<file path="src/rtl/seg_scan_ctrl_if.sv">
// Handshake and display bus between a host and the 4-digit scan controller.
// The master supplies display data and load requests; the slave drives the decoder and anodes.
interface seg_scan_ctrl_if;
    logic [15:0] hex_in;
    logic [3:0]  dp_in;
    logic [3:0]  en_in;
    logic        load;
    logic        load_ack;
    logic [3:0]  dec_d;
    logic        dec_point;
    logic        dec_le;
    logic [3:0]  an;
    logic [1:0]  digit_idx;
    logic        frame_start;

    modport master (
        output hex_in, dp_in, en_in, load,
        input  load_ack, dec_d, dec_point, dec_le, an, digit_idx, frame_start
    );

    modport slave (
        input  hex_in, dp_in, en_in, load,
        output load_ack, dec_d, dec_point, dec_le, an, digit_idx, frame_start
    );
endinterface

</file>
<file path="src/rtl/seg_scan_ctrl.sv">
// Scans one shared hex-to-7-seg decoder across a 4-digit common-anode display,
// with a per-slot blanking gap and frame-synchronous load/ack of new display data.
//
//   state    | meaning
//   ST_BLANK | all anodes off, decoder LE high (anti-ghosting gap at slot start)
//   ST_SHOW  | anode of digit_idx on, decoder fed from the shadow set
module seg_scan_ctrl #(
    parameter int TICK_DIV  = 50000,
    parameter int BLANK_CYC = 16
) (
    input  logic         clk,
    input  logic         rst_n,
    seg_scan_ctrl_if.slave bus
);
    localparam int CW = (TICK_DIV > 1) ? $clog2(TICK_DIV) : 1;
    localparam logic [CW-1:0] CNT_LAST  = CW'(TICK_DIV - 1);
    localparam logic [CW-1:0] BLANK_END = CW'(BLANK_CYC);

    typedef enum logic {ST_BLANK, ST_SHOW} state_t;

    state_t      state, state_nxt;
    logic        run;
    logic [CW-1:0] cnt, cnt_nxt;
    logic [1:0]  idx, idx_nxt;
    logic        pend, pend_nxt;
    logic [15:0] stg_hex, stg_hex_nxt, sh_hex, sh_hex_nxt;
    logic [3:0]  stg_dp, stg_dp_nxt, sh_dp, sh_dp_nxt;
    logic [3:0]  stg_en, stg_en_nxt, sh_en, sh_en_nxt;
    logic [3:0]  an_nxt, dec_d_nxt;
    logic        dec_point_nxt, dec_le_nxt, ack_nxt, fs_nxt;

    always_ff @(posedge clk) begin
        if (!rst_n) state <= ST_BLANK;
        else        state <= state_nxt;
    end

    // Outputs are registered from next-cycle values so they line up with cnt/digit_idx.
    always_comb begin
        cnt_nxt       = '0;
        idx_nxt       = '0;
        state_nxt     = state;
        stg_hex_nxt   = stg_hex;
        stg_dp_nxt    = stg_dp;
        stg_en_nxt    = stg_en;
        pend_nxt      = pend;
        sh_hex_nxt    = sh_hex;
        sh_dp_nxt     = sh_dp;
        sh_en_nxt     = sh_en;
        ack_nxt       = 1'b0;
        an_nxt        = 4'b1111;
        dec_d_nxt     = 4'h0;
        dec_point_nxt = 1'b0;
        dec_le_nxt    = 1'b1;

        // The first cycle after reset release is slot 0, count 0 (a frame start).
        if (run) begin
            cnt_nxt = (cnt == CNT_LAST) ? '0 : cnt + CW'(1);
            idx_nxt = (cnt == CNT_LAST) ? idx + 2'd1 : idx;
        end

        case (state)
            ST_BLANK: if (cnt_nxt >= BLANK_END) state_nxt = ST_SHOW;
            ST_SHOW:  if (cnt_nxt <  BLANK_END) state_nxt = ST_BLANK;
            default:  state_nxt = ST_BLANK;
        endcase

        if (bus.load) begin
            stg_hex_nxt = bus.hex_in;
            stg_dp_nxt  = bus.dp_in;
            stg_en_nxt  = bus.en_in;
            pend_nxt    = 1'b1;
        end

        fs_nxt = (cnt_nxt == '0) && (idx_nxt == 2'd0);
        if (fs_nxt && pend_nxt) begin
            sh_hex_nxt = stg_hex_nxt;
            sh_dp_nxt  = stg_dp_nxt;
            sh_en_nxt  = stg_en_nxt;
            pend_nxt   = 1'b0;
            ack_nxt    = 1'b1;
        end

        if (state_nxt == ST_SHOW) begin
            an_nxt        = ~(4'b0001 << idx_nxt);
            dec_d_nxt     = sh_hex_nxt[{idx_nxt, 2'b00} +: 4];
            dec_point_nxt = sh_dp_nxt[idx_nxt];
            dec_le_nxt    = ~sh_en_nxt[idx_nxt];
        end
    end

    always_ff @(posedge clk) begin
        if (!rst_n) begin
            run             <= 1'b0;
            cnt             <= '0;
            idx             <= 2'd0;
            pend            <= 1'b0;
            stg_hex         <= '0;
            stg_dp          <= '0;
            stg_en          <= '0;
            sh_hex          <= '0;
            sh_dp           <= '0;
            sh_en           <= '0;
            bus.an          <= 4'b1111;
            bus.dec_le      <= 1'b1;
            bus.dec_d       <= 4'h0;
            bus.dec_point   <= 1'b0;
            bus.load_ack    <= 1'b0;
            bus.frame_start <= 1'b0;
            bus.digit_idx   <= 2'd0;
        end else begin
            run             <= 1'b1;
            cnt             <= cnt_nxt;
            idx             <= idx_nxt;
            pend            <= pend_nxt;
            stg_hex         <= stg_hex_nxt;
            stg_dp          <= stg_dp_nxt;
            stg_en          <= stg_en_nxt;
            sh_hex          <= sh_hex_nxt;
            sh_dp           <= sh_dp_nxt;
            sh_en           <= sh_en_nxt;
            bus.an          <= an_nxt;
            bus.dec_le      <= dec_le_nxt;
            bus.dec_d       <= dec_d_nxt;
            bus.dec_point   <= dec_point_nxt;
            bus.load_ack    <= ack_nxt;
            bus.frame_start <= fs_nxt;
            bus.digit_idx   <= idx_nxt;
        end
    end
endmodule

</file>
<file path="src/flat_wrapper.sv">
// flat-port wrapper written by rule: the top's interface ports become plain ports
module seg_scan_ctrl_flat 
#(
    parameter int TICK_DIV  = 50000,
    parameter int BLANK_CYC = 16
)
  (clk, rst_n, bus_hex_in, bus_dp_in, bus_en_in, bus_load, bus_load_ack, bus_dec_d, bus_dec_point, bus_dec_le, bus_an, bus_digit_idx, bus_frame_start);
  seg_scan_ctrl_if bus_i ();
  input  logic clk;
  input  logic rst_n;
  input wire logic [$bits(bus_i.hex_in)-1:0] bus_hex_in;
  input wire logic [$bits(bus_i.dp_in)-1:0] bus_dp_in;
  input wire logic [$bits(bus_i.en_in)-1:0] bus_en_in;
  input wire logic [$bits(bus_i.load)-1:0] bus_load;
  output wire logic [$bits(bus_i.load_ack)-1:0] bus_load_ack;
  output wire logic [$bits(bus_i.dec_d)-1:0] bus_dec_d;
  output wire logic [$bits(bus_i.dec_point)-1:0] bus_dec_point;
  output wire logic [$bits(bus_i.dec_le)-1:0] bus_dec_le;
  output wire logic [$bits(bus_i.an)-1:0] bus_an;
  output wire logic [$bits(bus_i.digit_idx)-1:0] bus_digit_idx;
  output wire logic [$bits(bus_i.frame_start)-1:0] bus_frame_start;
  assign bus_i.hex_in = bus_hex_in;
  assign bus_i.dp_in = bus_dp_in;
  assign bus_i.en_in = bus_en_in;
  assign bus_i.load = bus_load;
  assign bus_load_ack = bus_i.load_ack;
  assign bus_dec_d = bus_i.dec_d;
  assign bus_dec_point = bus_i.dec_point;
  assign bus_dec_le = bus_i.dec_le;
  assign bus_an = bus_i.an;
  assign bus_digit_idx = bus_i.digit_idx;
  assign bus_frame_start = bus_i.frame_start;
  seg_scan_ctrl #(.TICK_DIV(TICK_DIV), .BLANK_CYC(BLANK_CYC)) u_core (.clk(clk), .rst_n(rst_n), .bus(bus_i));
endmodule
</file>
<file path="config.mk">
export PLATFORM = ihp-sg13g2
export DESIGN_NAME = seg_scan_ctrl_flat
export DESIGN_NICKNAME = d
export VERILOG_FILES = /design/src/rtl/seg_scan_ctrl_if.sv /design/src/rtl/seg_scan_ctrl.sv /design/src/flat_wrapper.sv
export SDC_FILE = /design/constraint.sdc
export NUM_CORES = 1
export LEC_CHECK = 0
export BUFFER_PORTS_ARGS = -buffer_cell sg13g2_buf_2
export CAP_MARGIN = 20
export CORE_MARGIN = 17
export CORE_UTILIZATION = 58
export DETAILED_ROUTE_END_ITERATION = 10
export PLACE_DENSITY = 0.91
export SKIP_CTS_REPAIR_TIMING = 1
export SYNTH_ARGS = -nofsm -noshare
export SYNTH_HDL_FRONTEND = slang
export SYNTH_SLANG_ARGS = --single-unit
</file>
<file path="constraint.sdc">
create_clock -name clk -period 2 [get_ports clk]
set_input_delay 0.1 -clock clk [delete_from_list [all_inputs] [get_ports clk]]
set_output_delay 0.1 -clock clk [all_outputs]
set_load 0.005 [all_outputs]
</file>
# Yosys cells after proc, flatten, opt, wreduce, memory -nomap -nowiden
# Index checks and enable logic that the tools add are counted.
# word_totals
ramBits	0
latchBits	0
ff_bits	81
mem_bits_ro	0
output_inout_bits	14
mem_count	0
wordCells	55
# op_classes
mux	20
magnitude_cmp	3
n_addsub	2
n_div	0
n_mul	0
reduce_logical	6
n_bitwise	4
shift	2
n_eq_ne	1
# ops
cell	count
$mux W16	4
$add A16 B1 Y16 const B	1
$eq A16 B16 Y1 const B	1
$ge A16 B5 Y1 const B	1
$logic_not A16 Y1	1
$lt A16 B5 Y1 const B	1
$mux W4	4
$shiftx A16 B5 Y4	1
$mux W1	7
$bmux W1 S2	2
$mux W2	2
$not A4 Y4	1
$shl A1 B2 Y4 const A	1
$lt A2 B3 Y1 const B	1
$not A1 Y1	3
$add A2 B1 Y2 const B	1
$logic_and A1 B1 Y1	2
$logic_not A2 Y1	1
$pmux W1 S2	1
$reduce_and A2 Y1	1
$reduce_or A2 Y1	1

# Longest topological paths before layout
# Gate-level depths: netlist of the first run.
# depth
word_depth	10
depth_mapped	9

# Worst setup path after synthesis of the first run
# No wires, ideal clock.
# synth_path
path_kind	reg-to-reg
from	reg u_core.cnt[0]
to	reg u_core.sh_hex[0]
path_stages_with_launch	9
arrival_ps	1399
period_less_slack_ps	1521
path_buffers	2
required_ps	1878
setup_slack_ps	479
setup_ps	122
cell_sequence	dfrbpq_1 nand4_1 nor4_2 mux2_1 a21o_2 nand3_1 buf_4 buf_8 mux2_1
# synth_between
elab_chain_cells	7
# synth_rtl
item	line	text
from (decl)	seg_scan_ctrl.sv:23	logic [CW-1:0] cnt, cnt_nxt;
from (signal assigned)	seg_scan_ctrl.sv:112	cnt <= cnt_nxt;
$add A16 B1 Y16 or $eq A16 B16 Y1 (tied branches)	seg_scan_ctrl.sv:57, seg_scan_ctrl.sv:58	
$mux W16 or $mux W2 (tied branches)	seg_scan_ctrl.sv:57, seg_scan_ctrl.sv:58	
$mux W16 or $mux W2 (tied branches)	seg_scan_ctrl.sv:56	if (run) begin
$logic_not A16 Y1 or $logic_not A2 Y1 (tied branches)	seg_scan_ctrl.sv:74	fs_nxt = (cnt_nxt == '0) && (idx_nxt == 2'd0);
$logic_and A1 B1 Y1 (*)	seg_scan_ctrl.sv:74	
$logic_and A1 B1 Y1 (*)	seg_scan_ctrl.sv:75	if (fs_nxt && pend_nxt) begin
$mux W16 (*)	seg_scan_ctrl.sv:75	
to (signal assigned)	seg_scan_ctrl.sv:118	sh_hex <= sh_hex_nxt;
to (decl)	seg_scan_ctrl.sv:26	logic [15:0] stg_hex, stg_hex_nxt, sh_hex, sh_hex_nxt;
# Mark *: on every way between the ends. The rest lies on a longest branch, timed or not.
# A chain may end at the register's enable or synchronous reset.

# Worst setup path in the final report of the first run
# layout_path
from	reg u_core.cnt[7]
to	reg u_core.sh_hex[10]
# Same word-level chain as after synthesis.

==> results of run 1 <==
## through the flow
stage / util, % / std cells
global route: 75.3 / 553
detailed placement: 68.6 / 512
CTS: 72.0 / 529
floorplan: - / 465
finish: 75.3 / 553
global placement: 68.6 / 512
## metal layers
layer   GRT usage (%)  up-vias  routed length (um)
Metal5              0        -                   0
Metal4              0        0                 668
Metal3           11.5      124                4770
Metal2           21.6     1341                6620
Metal1              -     1632                   -
## kinds of logic (layout without fill, tap and decap cells)
group           Yosys count  in the layout
other cells               1             80
compound gates           67             67
xor+xnor                 16             16
simple gates            163            163
flops                    80             80
mux                      29             29
buf+inv                  30            118
## Yosys cell counts (all sizes together)
| cell type | number | share of area, % |
|---|---|---|
| and2 | 25 | 3.2 |
| a21oi | 41 | 5.3 |
| xor2 | 8 | 1.6 |
| o21ai | 14 | 1.8 |
| nand2b | 26 | 3.3 |
| or2 | 4 | 0.51 |
| and3 | 3 | 0.54 |
| a22oi | 3 | 0.46 |
| dfrbpq | 80 | 55 |
| nand3 | 7 | 0.90 |
| or4 | 1 | 0.21 |
| nor2 | 27 | 2.8 |
| inv | 8 | 0.62 |
| and4 | 6 | 1.2 |
| buf | 22 | 3.4 |
| or3 | 1 | 0.18 |
| mux2 | 29 | 7.4 |
| nand2 | 49 | 5.0 |
| nand4 | 8 | 1.2 |
| nor3 | 4 | 0.62 |
| xnor2 | 8 | 1.6 |
| tiehi | 1 | 0.10 |
| a221oi | 3 | 0.62 |
| a21o | 6 | 1.1 |
| nor4 | 2 | 0.62 |
## power groups by stage
stage,clock network [uW],logic [uW],registers [uW]
5_1_grt,1080,196,2230
6_report,986,177,2220
2_1_floorplan,0,104,2240
3_3_place_gp,0,137,2240
3_5_place_dp,0,142,2240
4_1_cts,1010,143,2220
## worst reg2reg max path: cells and delay by family (launching register included)
family	cells	stage delay (ns)
buffers and inverters	2	0.24
AOI/OAI and AO/OA	1	0.17
and+or+nand+nor	3	0.54
muxes	2	0.40
DFF	1	0.29
## state kept, by name, summed over array words and instances (netlist names)
name                    count
u_core.bus.dec_le           1
u_core.pend                 1
u_core.stg_hex             16
u_core.bus.load_ack         1
u_core.sh_dp                4
u_core.run                  1
u_core.stg_en               4
u_core.sh_en                4
u_core.stg_dp               4
u_core.bus.digit_idx        2
u_core.bus.dec_d            4
u_core.bus.dec_point        1
u_core.sh_hex              16
u_core.bus.an               4
u_core.bus.frame_start      1
u_core.cnt                 16
## final cells by class
type                    count  area share (%)
clock buffers              17            4.47
repair buffers             93            11.1
inverters                   8           0.497
flip-flops and latches     80            44.7
tie cells                  80            6.62
multi-input cells         275            32.6
## worst paths after layout
check                                                  from  slack [ns]                        endpoint  cells after the start
worst max-delay path               u_core.cnt[7]$_SDFF_PN0_        0.25    u_core.sh_hex[10]$_SDFF_PN0_                      8
worst min-delay path                          bus_hex_in[1]        0.03    u_core.stg_hex[1]$_SDFF_PN0_                      3
worst max register to register     u_core.cnt[7]$_SDFF_PN0_        0.25    u_core.sh_hex[10]$_SDFF_PN0_                      8
worst min register to register  u_core.sh_hex[2]$_SDFF_PN0_        0.32  u_core.bus.dec_d[2]$_SDFF_PN0_                      2
==> run_summary.xml, run 1 <==
<?xml version="1.0" encoding="UTF-8"?>
<metrics>
  <group name="placement">
    <metric name="dpl_cell_area" unit="sq um">7980</metric>
    <metric name="hpwl" unit="mm">9.12</metric>
    <metric name="placement.io_buffers" unit="">40</metric>
    <metric name="preCtsSetupSlack" unit="ns">0.151</metric>
    <metric name="routabilityCongestion" unit="">0.481</metric>
  </group>
  <group name="synthesis">
    <metric name="synth_cell_type_count" unit="">30</metric>
    <metric name="count_of_mapped_cells_out_of_synthesis" unit="">386</metric>
    <metric name="synthesis.yosys.warnings" unit="">1</metric>
    <metric name="dominant_combinational_cell_family_by_area_after_synthesis" unit="">simple AND/OR/NAND/NOR gates</metric>
    <metric name="synth_simple_gate_area_share" unit="%">20.4</metric>
    <metric name="yosys_register_bits" unit="">80</metric>
    <metric name="synth_compound_area_share" unit="%">9.24</metric>
    <metric name="synth_xor_xnor_area_share" unit="%">3.29</metric>
    <metric name="synth-seq-area-share" unit="%">55.5</metric>
    <metric name="synthesis.area_per_instance" unit="sq um">18.3</metric>
    <metric name="syn_area" unit="sq um">7070</metric>
    <metric name="synth_mux_area_share" unit="%">7.45</metric>
  </group>
  <group name="timing">
    <metric name="skew_final" unit="ns">0.00440</metric>
    <metric name="hold-worst-slack" unit="ns">0.0303</metric>
    <metric name="hold_violations" unit="">0</metric>
    <metric name="maxClockFrequency" unit="GHz">0.571</metric>
    <metric name="report.final.setup_viol" unit="">0</metric>
    <metric name="grt_setup_unrepaired" unit="">no</metric>
    <metric name="number_of_max_fanout_violations_in_the_final_report" unit="">1</metric>
    <metric name="maxSlewViolCount" unit="">0</metric>
    <metric name="layout_worst_path_cycle_share" unit="%">87.5</metric>
    <metric name="finalSetupTns" unit="ns">0</metric>
    <metric name="worst_pin_slew" unit="ns">0.325</metric>
    <metric name="layout_min_cycle_time" unit="ns">1.75</metric>
    <metric name="timing.slew.headroom" unit="%">87.1</metric>
    <metric name="worst_slack" unit="ns">0.249</metric>
  </group>
  <group name="routing">
    <metric name="vias_per_cell" unit="">5.60</metric>
    <metric name="num_vias" unit="">3097</metric>
    <metric name="dr.pass1.iters" unit="">4</metric>
    <metric name="drt_wl_total" unit="mm">12.1</metric>
    <metric name="detail-route-antenna-nets" unit="">0</metric>
    <metric name="drc" unit="">0</metric>
    <metric name="dr.first_iter.drc_count" unit="">210</metric>
    <metric name="avgRoutedWirePerCell" unit="um">21.8</metric>
  </group>
  <group name="pwr">
    <metric name="p_int" unit="uW">2900</metric>
    <metric name="post-layout-total-power" unit="uW">3390</metric>
    <metric name="total_leakage_power" unit="uW">0.234</metric>
    <metric name="total_switching_power" unit="uW">483</metric>
    <metric name="share_seq_of_total_power" unit="%">65.7</metric>
    <metric name="power_density" unit="nW/um^2">386</metric>
    <metric name="pwr-share-comb" unit="%">5.2</metric>
    <metric name="p_sw_share" unit="%">14.3</metric>
    <metric name="peakVddDrop" unit="V">0.00569</metric>
    <metric name="clkPwrFrac" unit="%">29.1</metric>
  </group>
  <group name="setup_path">
    <metric name="timing.critical_path.slowest_stage_cell" unit="">dfrbpq_1</metric>
    <metric name="crit_path_cell_trace" unit="">nand4_1 -&gt; nor4_2 -&gt; mux2_1 -&gt; a21o_2 -&gt; nand3_1 -&gt; buf_4 -&gt; buf_2 -&gt; mux2_1</metric>
    <metric name="critPathCaptureType" unit="">flop</metric>
    <metric name="crit_top_cell" unit="">mux2_1</metric>
    <metric name="timing.critical_path.slowest_cell_delay" unit="ns">0.29</metric>
    <metric name="critical_path.startpoint_type" unit="">flop</metric>
    <metric name="crit_buf_inv" unit="">2</metric>
    <metric name="arrival" unit="ns">1.96</metric>
    <metric name="critical_path.top_delay_family" unit="">simple AND/OR/NAND/NOR gates</metric>
    <metric name="critical_path_class" unit="">reg -&gt; reg</metric>
    <metric name="crit_fanout" unit="">8</metric>
    <metric name="critPathRequiredTime" unit="ns">2.21</metric>
  </group>
  <group name="clock_network">
    <metric name="clock_tree.htree_level_count" unit="">4</metric>
    <metric name="cts_tree" unit="">done</metric>
    <metric name="cts_buffer_depth" unit="">2</metric>
    <metric name="worst_setup_hold_path_clk_slew" unit="ns">0.03</metric>
    <metric name="cts_root_buffer" unit="">buf_4</metric>
    <metric name="cts_inserted_buffers" unit="">17</metric>
    <metric name="clk_latency" unit="ns">0.33</metric>
    <metric name="cts_sinks" unit="">80</metric>
  </group>
  <group name="floorplan">
    <metric name="taps" unit="">0</metric>
    <metric name="floorplan.die.width" unit="um">144</metric>
    <metric name="die_height" unit="um">144</metric>
    <metric name="dieArea" unit="sq um">20800</metric>
    <metric name="floorplan.initialDensity" unit="%">60.7</metric>
    <metric name="placeableCoreArea" unit="sq um">11600</metric>
    <metric name="total_number_of_placement_rows" unit="">28</metric>
    <metric name="number_of_top_level_pins" unit="">41</metric>
  </group>
  <group name="outcome">
    <metric name="failed_checks" unit="">max-fanout violations</metric>
    <metric name="outcome" unit="">complete, but fails checks</metric>
  </group>
  <group name="layout">
    <metric name="finalInstanceArea" unit="sq um">8770</metric>
    <metric name="area_of_combinational_cells_with_multiple_inputs" unit="sq um">2860</metric>
    <metric name="diodes" unit="">0</metric>
    <metric name="signed_area_change_from_the_synthesized_netlist_to_the_final_layout" unit="%">24.1</metric>
    <metric name="layout.cells.most_common_list" unit="">dfrbpq_1 (80), tiehi (80), nand2_1 (49)</metric>
    <metric name="finish.net_count" unit="">582</metric>
    <metric name="drive_above_1_share" unit="%">11.9</metric>
    <metric name="layout.area.seq" unit="sq um">3920</metric>
    <metric name="fill_cells" unit="">484</metric>
  </group>
  <group name="global_route">
    <metric name="grt_start_max_net_pins" unit="">17</metric>
    <metric name="global_route.overflow_total" unit="">0</metric>
    <metric name="initial_antenna_violation_count" unit="">0</metric>
    <metric name="grt_use_total" unit="%">7.95</metric>
    <metric name="grt_first_pass_wirelength" unit="mm">18.8</metric>
    <metric name="grt_pass1_vias" unit="">3038</metric>
  </group>
  <group name="worst_hold_path">
    <metric name="holdCritPathClass" unit="">in -&gt; reg</metric>
  </group>
  <group name="flow_run">
    <metric name="drv_cap" unit="">0</metric>
  </group>
</metrics>
No activity file was read; power rests on OpenSTA's default activity.
==> inputs of run 2 (changes only) <==
--- a/config.mk
+++ b/config.mk
@@ -10,7 +10,7 @@
 export CORE_MARGIN = 17
 export CORE_UTILIZATION = 58
 export DETAILED_ROUTE_END_ITERATION = 10
-export PLACE_DENSITY = 0.91
+export PLACE_DENSITY_LB_ADDON = 0.2
 export SKIP_CTS_REPAIR_TIMING = 1
 export SYNTH_ARGS = -nofsm -noshare
 export SYNTH_HDL_FRONTEND = slang
==> run_summary.xml, run 2 (synthesis results as in run 1) <==
<?xml version="1.0" encoding="UTF-8"?>
<metrics>
  <group name="outcome">
    <metric name="outcome" unit="">complete, but fails checks</metric>
    <metric name="failed_checks" unit="">max-fanout violations</metric>
  </group>
  <group name="setup_path">
    <metric name="critPathCaptureType" unit="">flop</metric>
    <metric name="crit_start" unit="">u_core.cnt[1]$_SDFF_PN0_</metric>
    <metric name="crit_fanout" unit="">8</metric>
    <metric name="critical_path.top_delay_family" unit="">buffers and inverters</metric>
    <metric name="critical_path_class" unit="">reg -&gt; reg</metric>
    <metric name="arrival" unit="ns">2.08</metric>
    <metric name="worstReg2RegStart" unit="">u_core.cnt[1]$_SDFF_PN0_</metric>
    <metric name="crit_buf_inv" unit="">4</metric>
    <metric name="crit_path_cell_trace" unit="">nand4_1 -&gt; buf_1 -&gt; buf_1 -&gt; nor2_2 -&gt; a221oi_1 -&gt; a221oi_1 -&gt; nand3_1 -&gt; buf_4 -&gt; buf_1 -&gt; mux2_1</metric>
    <metric name="timing.critical_path.slowest_cell_delay" unit="ns">0.23</metric>
    <metric name="critPathRequiredTime" unit="ns">2.22</metric>
    <metric name="critical_path.startpoint_type" unit="">flop</metric>
    <metric name="crit_top_cell" unit="">buf_1</metric>
    <metric name="timing.critical_path.slowest_stage_cell" unit="">dfrbpq_1</metric>
  </group>
  <group name="routing">
    <metric name="dr.pass1.iters" unit="">4</metric>
    <metric name="drc" unit="">0</metric>
    <metric name="dr.first_iter.drc_count" unit="">173</metric>
    <metric name="detail_route.wirelength.metal2" unit="mm">6.27</metric>
    <metric name="detail-route-antenna-nets" unit="">0</metric>
    <metric name="vias_per_cell" unit="">5.37</metric>
    <metric name="routed-wl-metal4" unit="um">263</metric>
    <metric name="drt_wl_total" unit="mm">11.2</metric>
    <metric name="avgRoutedWirePerCell" unit="um">20.3</metric>
    <metric name="metal3WireLength" unit="mm">4.65</metric>
    <metric name="num_vias" unit="">2961</metric>
  </group>
  <group name="clock_network">
    <metric name="clk_latency" unit="ns">0.34</metric>
    <metric name="worst_setup_hold_path_clk_slew" unit="ns">0.03</metric>
    <metric name="cts_buffer_depth" unit="">2</metric>
    <metric name="clock_tree.htree_level_count" unit="">4</metric>
    <metric name="cts_tree" unit="">done</metric>
    <metric name="cts_inserted_buffers" unit="">17</metric>
    <metric name="cts_root_buffer" unit="">buf_4</metric>
    <metric name="cts_sinks" unit="">80</metric>
  </group>
  <group name="floorplan">
    <metric name="number_of_top_level_pins" unit="">41</metric>
    <metric name="floorplan.die.width" unit="um">144</metric>
    <metric name="dieArea" unit="sq um">20800</metric>
    <metric name="total_number_of_placement_rows" unit="">28</metric>
    <metric name="die_height" unit="um">144</metric>
    <metric name="placeableCoreArea" unit="sq um">11600</metric>
    <metric name="taps" unit="">0</metric>
    <metric name="floorplan.initialDensity" unit="%">60.7</metric>
  </group>
  <group name="layout">
    <metric name="finish.net_count" unit="">580</metric>
    <metric name="largest_registers" unit="">u_core.cnt (16), u_core.sh_hex (16), u_core.stg_hex (16)</metric>
    <metric name="fill_cells" unit="">498</metric>
    <metric name="signed_area_change_from_the_synthesized_netlist_to_the_final_layout" unit="%">23.8</metric>
    <metric name="diodes" unit="">0</metric>
    <metric name="layout.cells.most_common_list" unit="">dfrbpq_1 (80), tiehi (80), nand2_1 (49)</metric>
    <metric name="drive_above_1_share" unit="%">11.4</metric>
  </group>
  <group name="pwr">
    <metric name="post-layout-total-power" unit="uW">3390</metric>
    <metric name="peakVddDrop" unit="V">0.00519</metric>
    <metric name="total_leakage_power" unit="uW">0.235</metric>
    <metric name="power_density" unit="nW/um^2">387</metric>
  </group>
  <group name="global_route">
    <metric name="grt_pass1_vias" unit="">2997</metric>
    <metric name="grt_use_total" unit="%">7.56</metric>
    <metric name="global_route.overflow_total" unit="">0</metric>
    <metric name="initial_antenna_violation_count" unit="">0</metric>
    <metric name="grt_first_pass_wirelength" unit="mm">18.1</metric>
    <metric name="grt_start_max_net_pins" unit="">17</metric>
  </group>
  <group name="timing">
    <metric name="skew_final" unit="ns">0.00349</metric>
    <metric name="layout_worst_path_cycle_share" unit="%">93.2</metric>
    <metric name="worst_pin_slew" unit="ns">0.317</metric>
    <metric name="maxSlewViolCount" unit="">0</metric>
    <metric name="hold_violations" unit="">0</metric>
    <metric name="timing.slew.headroom" unit="%">87.4</metric>
    <metric name="grt_setup_unrepaired" unit="">no</metric>
    <metric name="layout_min_cycle_time" unit="ns">1.86</metric>
    <metric name="maxClockFrequency" unit="GHz">0.537</metric>
    <metric name="report.final.setup_viol" unit="">0</metric>
    <metric name="number_of_max_fanout_violations_in_the_final_report" unit="">1</metric>
    <metric name="finalSetupTns" unit="ns">0</metric>
    <metric name="hold-worst-slack" unit="ns">0.0780</metric>
  </group>
  <group name="worst_hold_path">
    <metric name="worst_hold_startpoint" unit="">rst_n</metric>
    <metric name="holdCritPathClass" unit="">in -&gt; reg</metric>
  </group>
  <group name="placement">
    <metric name="placement.io_buffers" unit="">40</metric>
    <metric name="hpwl" unit="mm">8.35</metric>
    <metric name="routabilityCongestion" unit="">0.488</metric>
  </group>
  <group name="flow_run">
    <metric name="drv_cap" unit="">0</metric>
  </group>
</metrics>
==> run 2: cell count changes in the layout (fill, tap and decap cells not counted), sizes merged <==
| cell | change |
|---|---|
| buf | -3 |
| dlygate4sd3 | +1 |
==> run 2: final timing paths <==
path	slack, ns	to	depth (start not counted)
worst max-delay path	0.14	u_core.sh_en[3]$_SDFF_PN0_	10
worst min-delay path	0.08	u_core.sh_hex[0]$_SDFF_PN0_	3
worst min register to register	0.30	u_core.bus.dec_d[3]$_SDFF_PN0_	2
worst max register to register	0.14	u_core.sh_en[3]$_SDFF_PN0_	10
==> run 2: area by class of cell <==
| type | count | area [sq um] | area share [%] |
|---|---|---|---|
| repair buffers | 91 | 958 | 10.9 |
| tie cells | 80 | 581 | 6.64 |
| inverters | 8 | 43.5 | 0.498 |
| clock buffers | 17 | 392 | 4.48 |
| flip-flops and latches | 80 | 3920 | 44.8 |
| multi-input cells | 275 | 2860 | 32.6 |
==> run 2: routing by layer <==
metal / GRT usage (%) / up-vias / share of wire (%)
Metal1: - / 1627 / -
Metal2: 19.9 / 1283 / 56
Metal3: 11.4 / 51 / 42
Metal4: 0 / 0 / 2.4
Metal5: 0 / - / 0
==> run 2: power by group <==
| group | switching (uW) | internal (uW) |
|---|---|---|
| clock network | 389 | 603 |
| registers | 13.6 | 2210 |
| logic | 81.4 | 90.9 |
| total | 484 | 2900 |
==> run 2: per-stage QoR <==
stage,setup slack (ns),utilization (%),area [sq um],cells
detailed placement,0.172,68.5,7970,510
finish,0.136,75.2,8750,551
global placement,0.224,68.5,7970,510
floorplan,0.479,-,7640,465
global route,0.00242,75.2,8750,551
CTS,0.152,71.8,8360,527
==> run 2: tightest hold or removal path, stage by stage <==
cell    delay (ns)
buf_2         0.09
and2_1        0.09
mux2_1        0.10
==> inputs of run 3 (changes only) <==
--- a/config.mk
+++ b/config.mk
@@ -11,6 +11,7 @@
 export CORE_UTILIZATION = 58
 export DETAILED_ROUTE_END_ITERATION = 10
 export PLACE_DENSITY_LB_ADDON = 0.2
+export REMOVE_ABC_BUFFERS = 1
 export SKIP_CTS_REPAIR_TIMING = 1
 export SYNTH_ARGS = -nofsm -noshare
 export SYNTH_HDL_FRONTEND = slang
==> run_summary.xml, run 3 (synthesis results as in run 1) <==
<?xml version="1.0" encoding="UTF-8"?>
<metrics>
  <group name="outcome">
    <metric name="outcome" unit="">complete, but fails checks</metric>
    <metric name="failed_checks" unit="">max-fanout violations</metric>
  </group>
  <group name="timing">
    <metric name="worst_pin_slew" unit="ns">0.306</metric>
    <metric name="report.final.setup_viol" unit="">0</metric>
    <metric name="number_of_max_fanout_violations_in_the_final_report" unit="">1</metric>
    <metric name="layout_worst_path_cycle_share" unit="%">92.4</metric>
    <metric name="hold_violations" unit="">0</metric>
    <metric name="maxClockFrequency" unit="GHz">0.541</metric>
    <metric name="timing.slew.headroom" unit="%">87.8</metric>
    <metric name="maxSlewViolCount" unit="">0</metric>
    <metric name="layout_min_cycle_time" unit="ns">1.85</metric>
    <metric name="finalSetupTns" unit="ns">0</metric>
    <metric name="skew_final" unit="ns">0.00792</metric>
  </group>
  <group name="floorplan">
    <metric name="total_number_of_placement_rows" unit="">28</metric>
    <metric name="taps" unit="">0</metric>
    <metric name="die_height" unit="um">144</metric>
    <metric name="floorplan.initialDensity" unit="%">60.7</metric>
    <metric name="placeableCoreArea" unit="sq um">11600</metric>
    <metric name="dieArea" unit="sq um">20800</metric>
    <metric name="floorplan.die.width" unit="um">144</metric>
    <metric name="number_of_top_level_pins" unit="">41</metric>
  </group>
  <group name="placement">
    <metric name="placed_cells" unit="">511</metric>
    <metric name="placement.io_buffers" unit="">40</metric>
    <metric name="routabilityCongestion" unit="">0.501</metric>
    <metric name="dpl_cell_area" unit="sq um">7970</metric>
    <metric name="hpwl" unit="mm">8.64</metric>
  </group>
  <group name="routing">
    <metric name="vias_per_cell" unit="">5.42</metric>
    <metric name="avgRoutedWirePerCell" unit="um">20.8</metric>
    <metric name="dr.first_iter.drc_count" unit="">199</metric>
    <metric name="num_vias" unit="">3004</metric>
    <metric name="routed-wl-metal4" unit="um">416</metric>
    <metric name="drc" unit="">0</metric>
    <metric name="metal3WireLength" unit="mm">5.12</metric>
    <metric name="detail-route-antenna-nets" unit="">0</metric>
    <metric name="drt_wl_total" unit="mm">11.5</metric>
    <metric name="dr.pass1.iters" unit="">4</metric>
    <metric name="detail_route.wirelength.metal2" unit="mm">5.99</metric>
  </group>
  <group name="setup_path">
    <metric name="timing.critical_path.slowest_stage_cell" unit="">nand4_1</metric>
    <metric name="critPathCaptureType" unit="">flop</metric>
    <metric name="arrival" unit="ns">2.07</metric>
    <metric name="crit_fanout" unit="">8</metric>
    <metric name="critPathRequiredTime" unit="ns">2.22</metric>
    <metric name="crit_top_cell" unit="">mux2_1</metric>
    <metric name="critical_path_class" unit="">reg -&gt; reg</metric>
    <metric name="critical_path.startpoint_type" unit="">flop</metric>
    <metric name="timing.critical_path.slowest_cell_delay" unit="ns">0.27</metric>
    <metric name="crit_path_cell_trace" unit="">nand4_1 -&gt; nor4_2 -&gt; mux2_1 -&gt; a21o_2 -&gt; nand3_1 -&gt; buf_4 -&gt; buf_1 -&gt; mux2_1</metric>
  </group>
  <group name="pwr">
    <metric name="peakVddDrop" unit="V">0.00401</metric>
    <metric name="power_density" unit="nW/um^2">387</metric>
    <metric name="total_leakage_power" unit="uW">0.233</metric>
    <metric name="post-layout-total-power" unit="uW">3390</metric>
  </group>
  <group name="flow_run">
    <metric name="drv_cap" unit="">0</metric>
  </group>
  <group name="clock_network">
    <metric name="cts_root_buffer" unit="">buf_4</metric>
    <metric name="cts_inserted_buffers" unit="">17</metric>
    <metric name="clk_latency" unit="ns">0.34</metric>
    <metric name="cts_buffer_depth" unit="">2</metric>
    <metric name="worst_setup_hold_path_clk_slew" unit="ns">0.03</metric>
    <metric name="clock_tree.htree_level_count" unit="">4</metric>
    <metric name="cts_sinks" unit="">80</metric>
    <metric name="cts_tree" unit="">done</metric>
  </group>
  <group name="global_route">
    <metric name="initial_antenna_violation_count" unit="">0</metric>
    <metric name="grt_first_pass_wirelength" unit="mm">18.6</metric>
    <metric name="global_route.overflow_total" unit="">0</metric>
    <metric name="grt_use_total" unit="%">7.87</metric>
    <metric name="grt_start_max_net_pins" unit="">17</metric>
    <metric name="grt_pass1_vias" unit="">3017</metric>
  </group>
  <group name="worst_hold_path">
    <metric name="holdCritPathClass" unit="">in -&gt; reg</metric>
  </group>
  <group name="layout">
    <metric name="finalInstanceArea" unit="sq um">8770</metric>
    <metric name="signed_area_change_from_the_synthesized_netlist_to_the_final_layout" unit="%">24.1</metric>
    <metric name="utilization" unit="%">75.4</metric>
    <metric name="finish.net_count" unit="">583</metric>
    <metric name="largest_registers" unit="">u_core.cnt (16), u_core.sh_hex (16), u_core.stg_hex (16)</metric>
    <metric name="diodes" unit="">0</metric>
    <metric name="layout.cells.most_common_list" unit="">dfrbpq_1 (80), tiehi (80), nand2_1 (49)</metric>
    <metric name="finish.cell_count_without_fillers" unit="">554</metric>
    <metric name="drive_above_1_share" unit="%">11.4</metric>
  </group>
</metrics>
run 3: cell types whose count changed in the layout (fill, tap and decap cells not counted):
cell / previous run / this run
buf_1: 26 / 29
run 3: path summary, 6_finish.rpt:
path	from	endpoint	slack [ns]	cells after the start
max	u_core.cnt[1]$_SDFF_PN0_	u_core.sh_hex[7]$_SDFF_PN0_	0.15	8
min	bus_dp_in[2]	u_core.stg_dp[2]$_SDFF_PN0_	0.003	3
max reg2reg	u_core.cnt[1]$_SDFF_PN0_	u_core.sh_hex[7]$_SDFF_PN0_	0.15	8
min reg2reg	u_core.sh_hex[0]$_SDFF_PN0_	u_core.bus.dec_d[0]$_SDFF_PN0_	0.30	2
run 3: worst max-delay path, delay by kind of cell (launching register included):
kind,cells,cell delay (ns)
AOI/OAI and AO/OA,1,0.16
buffers and inverters,2,0.33
DFF,1,0.22
muxes,2,0.42
and+or+nand+nor,3,0.59
run 3: per-layer routing:
| layer | up-vias | global-route usage [%] | share of wire (%) |
|---|---|---|---|
| Metal5 | - | 0 | 0 |
| Metal4 | 0 | 0.110 | 3.6 |
| Metal3 | 67 | 12.1 | 44 |
| Metal2 | 1303 | 20.3 | 52 |
| Metal1 | 1634 | - | - |
run 3: layout make-up:
type / instances / area [sq um]
flip-flops and latches: 80 / 3920
inverters: 8 / 43.5
clock buffers: 17 / 392
tie cells: 80 / 581
repair buffers: 94 / 980
fillers: 492 / 2860
multi-input cells: 275 / 2860
run 3: report_power, final:
group	switching (uW)	internal (uW)	total (uW)
logic	81.7	91.3	173
registers	12.9	2210	2220
clock network	393	603	996
run 3: through the flow:
stage	setup WS, ns	hold slack, ns
final	0.152	0.00320
after global routing	-0.00270	0.00644
after CTS	0.0843	-0.0566
after detailed placement	0.101	0.285
after global placement	0.172	0.279
after floorplan	-0.413	0.132
